--- config.mk ---
export PLATFORM = ihp-sg13g2
export DESIGN_NAME = bus_arbiter
export DESIGN_NICKNAME = d
export VERILOG_FILES = /design/src/rtl/bus_arbiter.sv
export SDC_FILE = /design/constraint.sdc
export NUM_CORES = 1
export LEC_CHECK = 0
export BUFFER_PORTS_ARGS = -buffer_cell sg13g2_buf_2
export CAP_MARGIN = 30
export CORE_AREA = 20 20 172 175
export CTS_CLUSTER_DIAMETER = 30
export CTS_CLUSTER_SIZE = 5
export DETAILED_ROUTE_END_ITERATION = 8
export DIE_AREA = 0 0 192 195
export HOLD_SLACK_MARGIN = 0.12
export PLACE_DENSITY = 0.84
export SYNTH_ARGS = -nofsm -noshare
export SYNTH_HDL_FRONTEND = slang
export SYNTH_SLANG_ARGS = --single-unit
--- constraint.sdc ---
create_clock -name clock -period 1.6 [get_ports clock]
set_input_delay 0.24 -clock clock [delete_from_list [all_inputs] [get_ports clock]]
set_output_delay 0.24 -clock clock [all_outputs]
set_load 0.02 [all_outputs]
--- src/rtl/bus_arbiter.sv ---
// bus_arbiter: shares one memory bus between instruction fetch (read-only)
// and load/store. Load/store has priority, a starvation counter lets fetch
// through after STARVE_LIMIT consecutive load/store wins, and a response
// timeout turns a silent bus into an error response. One transaction is
// outstanding at a time: IDLE -> ADDR -> RESP -> IDLE.
module bus_arbiter #(
    parameter  int ADDR_W       = 32,
    parameter  int DATA_W       = 32,
    parameter  int STARVE_LIMIT = 4,
    parameter  int TIMEOUT      = 255,
    localparam int STRB_W       = DATA_W / 8
) (
    input  logic              clock,
    input  logic              reset,
    // instruction fetch requester
    input  logic              if_req_valid,
    output logic              if_req_ready,
    input  logic [ADDR_W-1:0] if_addr,
    output logic              if_resp_valid,
    output logic [DATA_W-1:0] if_resp_data,
    output logic              if_resp_err,
    // load/store requester
    input  logic              ls_req_valid,
    output logic              ls_req_ready,
    input  logic [ADDR_W-1:0] ls_addr,
    input  logic [DATA_W-1:0] ls_wdata,
    input  logic              ls_we,
    input  logic [STRB_W-1:0] ls_strb,
    output logic              ls_resp_valid,
    output logic [DATA_W-1:0] ls_resp_data,
    output logic              ls_resp_err,
    // bus master port
    output logic              bus_valid,
    input  logic              bus_ready,
    output logic [ADDR_W-1:0] bus_addr,
    output logic [DATA_W-1:0] bus_wdata,
    output logic              bus_we,
    output logic [STRB_W-1:0] bus_strb,
    input  logic              bus_resp_valid,
    input  logic [DATA_W-1:0] bus_resp_data,
    input  logic              bus_resp_err,
    output logic              busy
);

    localparam logic [1:0] IDLE = 2'd0;
    localparam logic [1:0] ADDR = 2'd1;
    localparam logic [1:0] RESP = 2'd2;

    localparam logic OWNER_IF = 1'b0;
    localparam logic OWNER_LS = 1'b1;

    localparam int SC_W = (STARVE_LIMIT > 0) ? $clog2(STARVE_LIMIT + 1) : 1;
    localparam int TC_W = (TIMEOUT > 0) ? $clog2(TIMEOUT + 1) : 1;
    localparam logic [SC_W-1:0] STARVE_MAX = SC_W'(STARVE_LIMIT);
    // Last count value in RESP; the timeout fires on the edge that would
    // take tmo_cnt to TIMEOUT.
    localparam logic [TC_W-1:0] TMO_LAST   = TC_W'(TIMEOUT - 1);

    logic [1:0]      state;
    logic            owner;
    logic [SC_W-1:0] starve_cnt;
    logic [TC_W-1:0] tmo_cnt;

    logic force_if;
    logic grant_if;
    logic grant_ls;
    logic resp_done;
    logic resp_timeout;

    // Arbitration and response detection for the current cycle.
    // NOTE: every signal gets a value on every path through always_comb, otherwise a latch is inferred.
    always_comb begin
        // starve_cnt saturates at STARVE_MAX, so equality is the threshold test
        force_if     = (STARVE_LIMIT != 0) && (starve_cnt == STARVE_MAX);
        grant_if     = (state == IDLE) && if_req_valid && (!ls_req_valid || force_if);
        grant_ls     = (state == IDLE) && ls_req_valid && !grant_if;
        // a response is only taken once the request itself has been accepted
        resp_done    = ((state == ADDR) && bus_ready && bus_resp_valid) ||
                       ((state == RESP) && bus_resp_valid);
        resp_timeout = (state == RESP) && !bus_resp_valid && (TIMEOUT != 0) &&
                       (tmo_cnt == TMO_LAST);
    end

    // Request-side handshakes and status; ready is held low while reset is asserted.
    assign if_req_ready = reset && grant_if;
    assign ls_req_ready = reset && grant_ls;
    assign bus_valid    = (state == ADDR);
    assign busy         = (state != IDLE);

    // Transaction FSM: grant, latch request fields, track starvation and timeout.
    // NOTE: sequential state uses non-blocking assignments so every register samples pre-edge values.
    always_ff @(posedge clock or negedge reset) begin
        if (!reset) begin
            state      <= IDLE;
            owner      <= OWNER_IF;
            starve_cnt <= '0;
            tmo_cnt    <= '0;
            bus_addr   <= '0;
            bus_wdata  <= '0;
            bus_we     <= 1'b0;
            bus_strb   <= '0;
        end else begin
            case (state)
                IDLE: begin
                    if (grant_if) begin
                        owner      <= OWNER_IF;
                        bus_addr   <= if_addr;
                        bus_wdata  <= '0;
                        bus_we     <= 1'b0;
                        bus_strb   <= '1;
                        starve_cnt <= '0;
                        state      <= ADDR;
                    end else if (grant_ls) begin
                        owner     <= OWNER_LS;
                        bus_addr  <= ls_addr;
                        bus_wdata <= ls_wdata;
                        bus_we    <= ls_we;
                        bus_strb  <= ls_strb;
                        if (if_req_valid && (starve_cnt != STARVE_MAX))
                            starve_cnt <= starve_cnt + 1'b1;
                        state     <= ADDR;
                    end
                end
                ADDR: begin
                    if (bus_ready) begin
                        tmo_cnt <= '0;
                        state   <= bus_resp_valid ? IDLE : RESP;
                    end
                end
                RESP: begin
                    if (bus_resp_valid || resp_timeout)
                        state <= IDLE;
                    else
                        tmo_cnt <= tmo_cnt + 1'b1;
                end
                default: state <= IDLE;
            endcase
        end
    end

    // Registered one-cycle response pulse routed to the transaction owner.
    always_ff @(posedge clock or negedge reset) begin
        if (!reset) begin
            if_resp_valid <= 1'b0;
            if_resp_data  <= '0;
            if_resp_err   <= 1'b0;
            ls_resp_valid <= 1'b0;
            ls_resp_data  <= '0;
            ls_resp_err   <= 1'b0;
        end else begin
            if_resp_valid <= 1'b0;
            if_resp_err   <= 1'b0;
            ls_resp_valid <= 1'b0;
            ls_resp_err   <= 1'b0;
            if (resp_done || resp_timeout) begin
                if (owner == OWNER_LS) begin
                    ls_resp_valid <= 1'b1;
                    ls_resp_data  <= resp_timeout ? '0 : bus_resp_data;
                    ls_resp_err   <= resp_timeout || bus_resp_err;
                end else begin
                    if_resp_valid <= 1'b1;
                    if_resp_data  <= resp_timeout ? '0 : bus_resp_data;
                    if_resp_err   <= resp_timeout || bus_resp_err;
                end
            end
        end
    end

endmodule
==> impl_metrics.toml, run 1 <==
[run_status]
status = "finished, violations left"
violations = "fanout limit, setup timing"

[logic_synthesis]
avgSynthCellArea_um2 = 17.8
synth_top_area_frac = 0.601
synthesis.nets = 830
ys_ff_latch = 151
yosysWarnings = 1
yosysTopAreaCell = "dfrbpq_1"
ys_top_cells_by_area = "dfrbpq_1 60%, a21o_1 7.0%, nand3_1 5.2%"
synthesis.area_um2 = 12300
syn_inst = 690
synth_seq_area_share = 0.601
synth_flop_cell = "dfrbpq_1"
synth.distinct_cells = 26

[cells_and_area]
final_common_cell = "buf_2"
final_cells = 1210
seqCellArea_um2 = 7400
n_antenna_cell = 0
final_nets = 1343
drive_gt1_frac = 0.303
n_fill_cell = 703
syn_to_final_growth_pct = 53.2
final_cell_mix = "300 x buf_2, 148 x dfrbpq_1, 124 x dlygate4sd3_1"
multi_input_area_um2 = 3900

[power]
p_total_uw = 17900
p_per_area_nw_per_um2 = 948
max-vdd-ir-drop_mv = 15.7
total_leakage_power_uw = 0.472

[critical_path]
crit_fanout = 8
crit_start = "starve_cnt[1]"
arrival_ns = 1.86
r2r_start = "starve_cnt[1]"
path_cells = "nand2b_2, o21ai_1, buf_2, buf_2, buf_4, nand3_1, nand3_1, dlygate4sd3_1"
max_stage_delay_ns = 0.40
cp-start-kind = "register"
timing.critical_path.buf_inv = 4
worstPathRequired_ns = 1.85
rrSetupSlack_ns = -0.02
path_class = "register to register"
crit_slowest_cell = "dlygate4sd3_1"
cp_top_family = "buffers and inverters"
cp-end-kind = "register"

[timing]
final-setup-viol-count = 1
relSlewSlack = 0.807
hold_violations = 0
finClkSkew_ns = 0.0153
drv_fanout = 1
finalWorstSetupSlack_ns = -0.0173
fin_crit_sh = 1.01
worst_pin_slew_ns = 0.483
min_period_ns = 1.62
slew_viol_final = 0
fmax_mhz = 618

[floorplanning]
die_w_um = 192
die_area_um2 = 37400
io_pins = 281
initial_core_util = 0.537
core-area_um2 = 22900
die_y_um = 195
nWellTaps = 0
row_count = 40

[placed_design]
dpl.hpwl_um = 24200
post-place-ws_ns = 0.206
port_buffers = 280
dp_cells = 1019
gp_congestion = 0.640

[clock_network]
cts_tree = "built"
path_clk_slew_ns = 0.03
cts.path.max_buffers = 3
clk_latency_ns = 0.37
cts_made_buffers = 49
clock-sinks = 151
cts_root_buf = "buf_8"
cts_htree_levels = 5

[route]
drt_iter0_drc = 926
first_pass_iters = 5
drt-wirelength-per-cell_um = 35.9
wirelength_um = 43400
ant_nets = 0
via_per_inst = 6.60
via_count = 7990
post-route-drc-count = 0

[grt]
track_usage = 0.144
grt_start_max_net_pins = 17
antenna_found_initial = 0
grt_pass1_wl_um = 60700
overflow = 0
grt_pass1_vias = 7766

[run]
drv_cap = 0

[min_path]
min_path_type = "input pin to asynchronous set/reset pin"
-- cells in the mapped netlist, types with 3 or more instances --
master and n:
dfrbpq_1 151, inv_1 79, nand3_1 71, a21o_1 68, nand2_1 68, nor3_1 68
o21ai_1 42, nand4_1 34, buf_1 29, buf_2 18, nor2_1 8, a21oi_1 7
and2_1 7, nand2b_1 7, buf_8 6, buf_4 5, nor2b_1 4, xnor2_1 4
a22oi_1 3, nand3b_1 3, nor4_1 3
-- per-stage QoR --
stage	hold slack (ns)	area, um^2	util	setup TNS (ns)
6_report	0.136	18900	0.822	-0.0173
5_1_grt	0.122	18900	0.822	-0.441
4_1_cts	0.121	18700	0.816	0
3_5_place_dp	0.276	15200	0.661	0
3_3_place_gp	0.272	15200	0.661	0
2_1_floorplan	0.271	12300	-	0
-- registers in the layout (all words and copies together) (netlist names), 2 cells and up --
| register | flops |
|---|---|
| state | 2 |
| if_resp_data | 32 |
| starve_cnt | 3 |
| bus_wdata | 32 |
| bus_strb | 4 |
| ls_resp_data | 32 |
| bus_addr | 32 |
| tmo_cnt | 8 |
-- path summary, 6_finish.rpt --
path                                    end  depth (start not counted)
max in group asynchronous   if_resp_data[6]                          3
setup / recovery               bus_addr[13]                          8
hold reg to reg               bus_wdata[20]                          2
hold / removal                starve_cnt[1]                          1
min in group clock         if_resp_data[16]                          4
setup reg to reg               bus_addr[13]                          8
-- power breakdown --
part / total [uW] / switching, uW / internal (uW)
clock network: 4380 / 1400 / 2980
registers: 8070 / 705 / 7360
logic: 5420 / 3200 / 2220
total: 17900 / 5300 / 12600
-- logic make-up (layout without fill, tap and decap cells) --
logic type | count (synthesis) | after routing | share of synthesized area
buffers and inverters | 137 | 657 | 0.0827
multiplexers | 1 | 1 | 0.00147
XOR/XNOR | 5 | 5 | 0.00590
AO/OA/AOI/OAI | 120 | 120 | 0.109
flip-flops | 151 | 151 | 0.601
AND/OR/NAND/NOR | 276 | 276 | 0.200
-- cell type report --
class / count / area share
sequential: 151 / 0.393
timing repair buffer: 520 / 0.295
multi-input combinational: 402 / 0.207
clock buffer: 49 / 0.0798
inverter: 79 / 0.0228
clock inverter: 9 / 0.00260
-- worst register-to-register path, stage delays in order, from the launching register on --
cell and delay, ns:
dfrbpq_2 0.21, nand2b_2 0.14, o21ai_1 0.16, buf_2 0.14, buf_2 0.12, buf_4 0.14
nand3_1 0.12, nand3_1 0.07, dlygate4sd3_1 0.40
-- layer usage --
| layer | part of all wire | track usage | up-vias | wire length [um] |
|---|---|---|---|---|
| Metal4 | 0.11 | 0.0241 | 8 | 4760 |
| Metal3 | 0.43 | 0.213 | 644 | 18500 |
| Metal1 | - | - | 3487 | - |
| Metal5 | 0.0013 | 0 | - | 56 |
| Metal2 | 0.46 | 0.357 | 3851 | 20100 |
-- repair_timing --
action / in CTS / in global routing
setup buffers: 1 / 8
resized for setup: 1 / 17
hold endpoints to repair: 98 / 2
hold buffers: 122 / 2
endpoints found under the setup margin: 2 / 30
pin swaps: 0 / 5
No activity file was read; power rests on OpenSTA's default activity.
==> run 2: changes to the inputs <==
--- a/config.mk
+++ b/config.mk
@@ -13,6 +13,7 @@
 export DETAILED_ROUTE_END_ITERATION = 8
 export DIE_AREA = 0 0 192 195
 export HOLD_SLACK_MARGIN = 0.12
+export MAX_ROUTING_LAYER = Metal4
 export PLACE_DENSITY = 0.84
 export SYNTH_ARGS = -nofsm -noshare
 export SYNTH_HDL_FRONTEND = slang
==> impl_metrics.toml, run 2 (synthesis results as in run 1) <==
[grt]
grt_pass1_vias = 7810
grt_start_max_net_pins = 17
track_usage = 0.199
grt_pass1_wl_um = 60800
overflow = 0
antenna_found_initial = 0

[timing]
hold_violations = 0
final-setup-viol-count = 9
fin_crit_sh = 1.07
fmax_mhz = 584
worst_pin_slew_ns = 0.488
finalWorstSetupSlack_ns = -0.111
drv_fanout = 1
min_period_ns = 1.71
finClkSkew_ns = 0.0137
relSlewSlack = 0.805
setup-tns-final_ns = -0.283
slew_viol_final = 0

[run_status]
status = "finished, violations left"
violations = "fanout limit, setup timing"

[power]
swShare = 0.298
total_leakage_power_uw = 0.474
p_per_area_nw_per_um2 = 949
pwr-share-clk = 0.245
p_seq_frac = 0.451
p_switching_uw = 5320
p_int_uw = 12500
pwr-share-comb = 0.304
max-vdd-ir-drop_mv = 12.9
p_total_uw = 17900

[route]
first_pass_iters = 5
top_layer = "Metal4"
via_count = 8020
via_per_inst = 6.64
drt-wirelength-per-cell_um = 36.1
drt_iter0_drc = 875
post-route-drc-count = 0
wirelength_um = 43600
ant_nets = 0
route.metal3.wl_um = 18800
wl_metal2_um = 20100
dr_wl_metal4_um = 4730

[cells_and_area]
final_cells = 1208
n_fill_cell = 704
final_area_um2 = 18800
final_util = 0.821
n_antenna_cell = 0
final_common_cell = "buf_2"
final_cell_mix = "300 x buf_2, 148 x dfrbpq_1, 123 x dlygate4sd3_1"
drive_gt1_frac = 0.304
syn_to_final_growth_pct = 53.0
final_nets = 1341

[critical_path]
r2r_start = "starve_cnt[1]"
r2r_end = "bus_addr[13]"
max_stage_delay_ns = 0.41
path_cells = "nand2b_2, o21ai_1, buf_2, buf_2, buf_4, nand3_1, nand3_1, dlygate4sd3_1"
cp.depth = 8
rrSetupSlack_ns = -0.11
crit_fanout = 8
cp_top_family = "buffers and inverters"
r2r_cells = 8
crit_slowest_cell = "dlygate4sd3_1"
cp-end-kind = "register"
path_class = "register to register"
timing.critical_path.buf_inv = 4
worstPathRequired_ns = 1.85
arrival_ns = 1.96
endpoint = "bus_addr[13]"
cp-start-kind = "register"
crit_start = "starve_cnt[1]"

[floorplanning]
core-area_um2 = 22900
initial_core_util = 0.537
io_pins = 281
nWellTaps = 0
die_area_um2 = 37400
die_w_um = 192
row_count = 40
die_y_um = 195

[clock_network]
cts_root_buf = "buf_8"
cts_made_buffers = 49
cts_htree_levels = 5
cts_tree = "built"
clock-sinks = 151
path_clk_slew_ns = 0.04
clk_latency_ns = 0.37
cts.path.max_buffers = 3

[placed_design]
port_buffers = 280
dpl.hpwl_um = 24200
gp_congestion = 0.807
postPlaceCellArea_um2 = 15200
dp_cells = 1019

[min_path]
min_path_type = "input pin to asynchronous set/reset pin"

[run]
drv_cap = 0
-- run 2: area by class of cell --
type | instances | area (um^2) | share of cell area
inverter | 79 | 430 | 0.0228
clock inverter | 9 | 49.0 | 0.00260
sequential | 151 | 7400 | 0.393
multi-input combinational | 402 | 3900 | 0.207
timing repair buffer | 518 | 5540 | 0.294
clock buffer | 49 | 1500 | 0.0799
-- run 2: timing repair --
item                                    4_1_cts  5_1_grt
pin swaps                                     0        4
endpoints found under the setup margin        2       33
setup buffers                                 1        7
resized for setup                             1       16
hold buffers                                122        1
hold endpoints to repair                     98        1
-- run 2: how the worst min path moves through the flow --
stage,to,slack [ns]
3_5_place_dp,bus_wdata[24],0.28
3_3_place_gp,bus_wdata[17],0.27
6_report,starve_cnt[1],0.14
5_1_grt,ls_resp_data[29],0.12
4_1_cts,ls_resp_data[22],0.12
2_1_floorplan,tmo_cnt[4],0.27
-- run 2: power groups by stage --
stage / Clock, uW / Combinational, uW / Sequential, uW
4_1_cts: 4280 / 4920 / 7920
5_1_grt: 4540 / 5720 / 8140
3_5_place_dp: 0 / 4570 / 7940
3_3_place_gp: 0 / 4460 / 7910
6_report: 4380 / 5430 / 8060
2_1_floorplan: 0 / 1720 / 8690
-- run 2: metrics by stage --
stage | setup slack (ns) | hold slack [ns]
2_1_floorplan | 0.528 | 0.271
3_3_place_gp | 0.201 | 0.272
3_5_place_dp | 0.206 | 0.276
4_1_cts | 0.0165 | 0.121
5_1_grt | -0.125 | 0.121
6_report | -0.111 | 0.136
-- run 2: worst reg2reg max path: stages, from the launching register on --
cell           delay [ns]
dfrbpq_2             0.21
nand2b_2             0.14
o21ai_1              0.18
buf_2                0.14
buf_2                0.12
buf_4                0.14
nand3_1              0.15
nand3_1              0.11
dlygate4sd3_1        0.41
-- run 2: routing by layer --
metal   global-route usage  vias up
Metal5                   -        -
Metal4              0.0245        0
Metal3               0.213      660
Metal2               0.356     3870
Metal1                   -     3490
==> run 3: changes to the inputs <==
--- a/config.mk
+++ b/config.mk
@@ -7,14 +7,15 @@
 export LEC_CHECK = 0
 export BUFFER_PORTS_ARGS = -buffer_cell sg13g2_buf_2
 export CAP_MARGIN = 30
-export CORE_AREA = 20 20 172 175
+export CORE_AREA = 24 24 176 179
 export CTS_CLUSTER_DIAMETER = 30
 export CTS_CLUSTER_SIZE = 5
 export DETAILED_ROUTE_END_ITERATION = 8
-export DIE_AREA = 0 0 192 195
+export DIE_AREA = 0 0 200 203
 export HOLD_SLACK_MARGIN = 0.12
 export MAX_ROUTING_LAYER = Metal4
 export PLACE_DENSITY = 0.84
+export SLEW_MARGIN = 20
 export SYNTH_ARGS = -nofsm -noshare
 export SYNTH_HDL_FRONTEND = slang
 export SYNTH_SLANG_ARGS = --single-unit
==> impl_metrics.toml, run 3 (synthesis results as in run 1) <==
[grt]
overflow = 0
grt_pass1_vias = 7524
track_usage = 0.179
grt_start_max_net_pins = 17
antenna_found_initial = 0
grt_pass1_wl_um = 59600

[critical_path]
timing.critical_path.buf_inv = 4
endpoint = "bus_addr[17]"
arrival_ns = 1.90
path_class = "register to register"
cp-end-kind = "register"
r2r_cells = 8
path_cells = "nand2b_2, o21ai_1, buf_4, buf_8, buf_4, nand3_1, nand3_1, dlygate4sd3_1"
cp.depth = 8
cp-start-kind = "register"
cp_top_family = "buffers and inverters"
crit_fanout = 7
rrSetupSlack_ns = -0.05
crit_start = "starve_cnt[1]"
max_stage_delay_ns = 0.39
r2r_start = "starve_cnt[1]"
crit_slowest_cell = "dlygate4sd3_1"
r2r_end = "bus_addr[17]"
worstPathRequired_ns = 1.85

[cells_and_area]
final_cell_mix = "301 x buf_2, 150 x dfrbpq_1, 118 x dlygate4sd3_1"
drive_gt1_frac = 0.306
n_fill_cell = 689
n_antenna_cell = 0
final_common_cell = "buf_2"
final_area_um2 = 18800
final_cells = 1204
final_nets = 1337
syn_to_final_growth_pct = 52.5

[timing]
fmax_mhz = 606
final-setup-viol-count = 10
slew_viol_final = 0
min_period_ns = 1.65
relSlewSlack = 0.812
worst_pin_slew_ns = 0.472
finClkSkew_ns = 0.0113
hold_violations = 0
grt_setup_unrepaired = "true"
fin_crit_sh = 1.03
finalWorstSetupSlack_ns = -0.0510
whs_ns = 0.100
drv_fanout = 1

[placed_design]
post-place-ws_ns = 0.225
port_buffers = 280
dpl.hpwl_um = 25000
dp_cells = 1016
postPlaceCellArea_um2 = 15100
gp_congestion = 0.750

[floorplanning]
nWellTaps = 0
die_y_um = 203
initial_core_util = 0.537
row_count = 40
core-area_um2 = 22900
die_w_um = 200
io_pins = 281
die_area_um2 = 40600

[power]
total_leakage_power_uw = 0.478
p_total_uw = 17900
max-vdd-ir-drop_mv = 14.4
p_per_area_nw_per_um2 = 952

[route]
drt_iter0_drc = 858
post-route-drc-count = 0
via_count = 7885
first_pass_iters = 4
via_per_inst = 6.55
wirelength_um = 43800
ant_nets = 0
drt-wirelength-per-cell_um = 36.4

[clock_network]
cts_htree_levels = 5
cts.path.max_buffers = 3
clk_latency_ns = 0.37
cts_tree = "built"
cts_root_buf = "buf_8"
clock-sinks = 151
path_clk_slew_ns = 0.03
cts_made_buffers = 49

[run_status]
violations = "fanout limit, setup timing"
status = "finished, violations left"

[min_path]
min_path_type = "input pin to register"
holdPathStages = 3

[run]
drv_cap = 0
-- run 3: cell types whose count changed in the layout (fill, tap and decap cells not counted) --
cell           previous run  this run
dlygate4sd3_1           123       118
buf_1                    85        83
dfrbpq_1                148       150
buf_4                     5         6
buf_2                   300       301
buf_8                    38        39
dfrbpq_2                  3         1
-- run 3: worst min path at each step --
stage	start	endpoint	slack (ns)
after floorplan	tmo_cnt[4]	tmo_cnt[4]	0.27
after global placement	bus_wdata[23]	bus_wdata[23]	0.27
after detailed placement	bus_wdata[28]	bus_wdata[28]	0.28
after CTS	bus_resp_data[26]	ls_resp_data[26]	0.12
after global routing	if_addr[27]	bus_addr[27]	0.09
final	if_addr[27]	bus_addr[27]	0.10
-- run 3: routing by layer --
layer | up-vias | GRT usage | routed length (um) | share of wire
Metal1 | 3479 | - | - | -
Metal2 | 3767 | 0.320 | 20500 | 0.47
Metal3 | 639 | 0.195 | 18800 | 0.43
Metal4 | 0 | 0.0165 | 4490 | 0.10
Metal5 | - | - | 0 | 0
-- run 3: worst reg2reg max path, stage delays in order, from the launching register on --
cell and delay, ns:
dfrbpq_2 0.21, nand2b_2 0.16, o21ai_1 0.20, buf_4 0.18, buf_8 0.09, buf_4 0.11
nand3_1 0.12, nand3_1 0.09, dlygate4sd3_1 0.39
-- run 3: area by class of cell --
class	count	area (um^2)	area share
inverters	79	430	0.0229
flip-flops and latches	151	7400	0.394
repair buffers	514	5490	0.292
clock buffers	49	1500	0.0801
multi-input cells	402	3900	0.208
clock inverters	9	49.0	0.00261
-- run 3: power breakdown --
group          total (uW)  internal (uW)  switching, uW
Clock                4340           2980           1360
Sequential           8070           7350            719
Combinational        5460           2260           3200
Total               17900          12600           5290
-- run 3: stage by stage --
stage | TNS, ns | utilization
finish | -0.272 | 0.819
global route | -0.905 | 0.819
CTS | 0 | 0.812
detailed placement | 0 | 0.659
global placement | 0 | 0.659
floorplan | 0 | -
-- run 3: timing repair --
action	CTS	global route
hold endpoints to repair	95	0
endpoints found under the setup margin	3	36
hold buffers	119	0
resized for setup	2	25
pin swaps	0	2
setup buffers	1	11
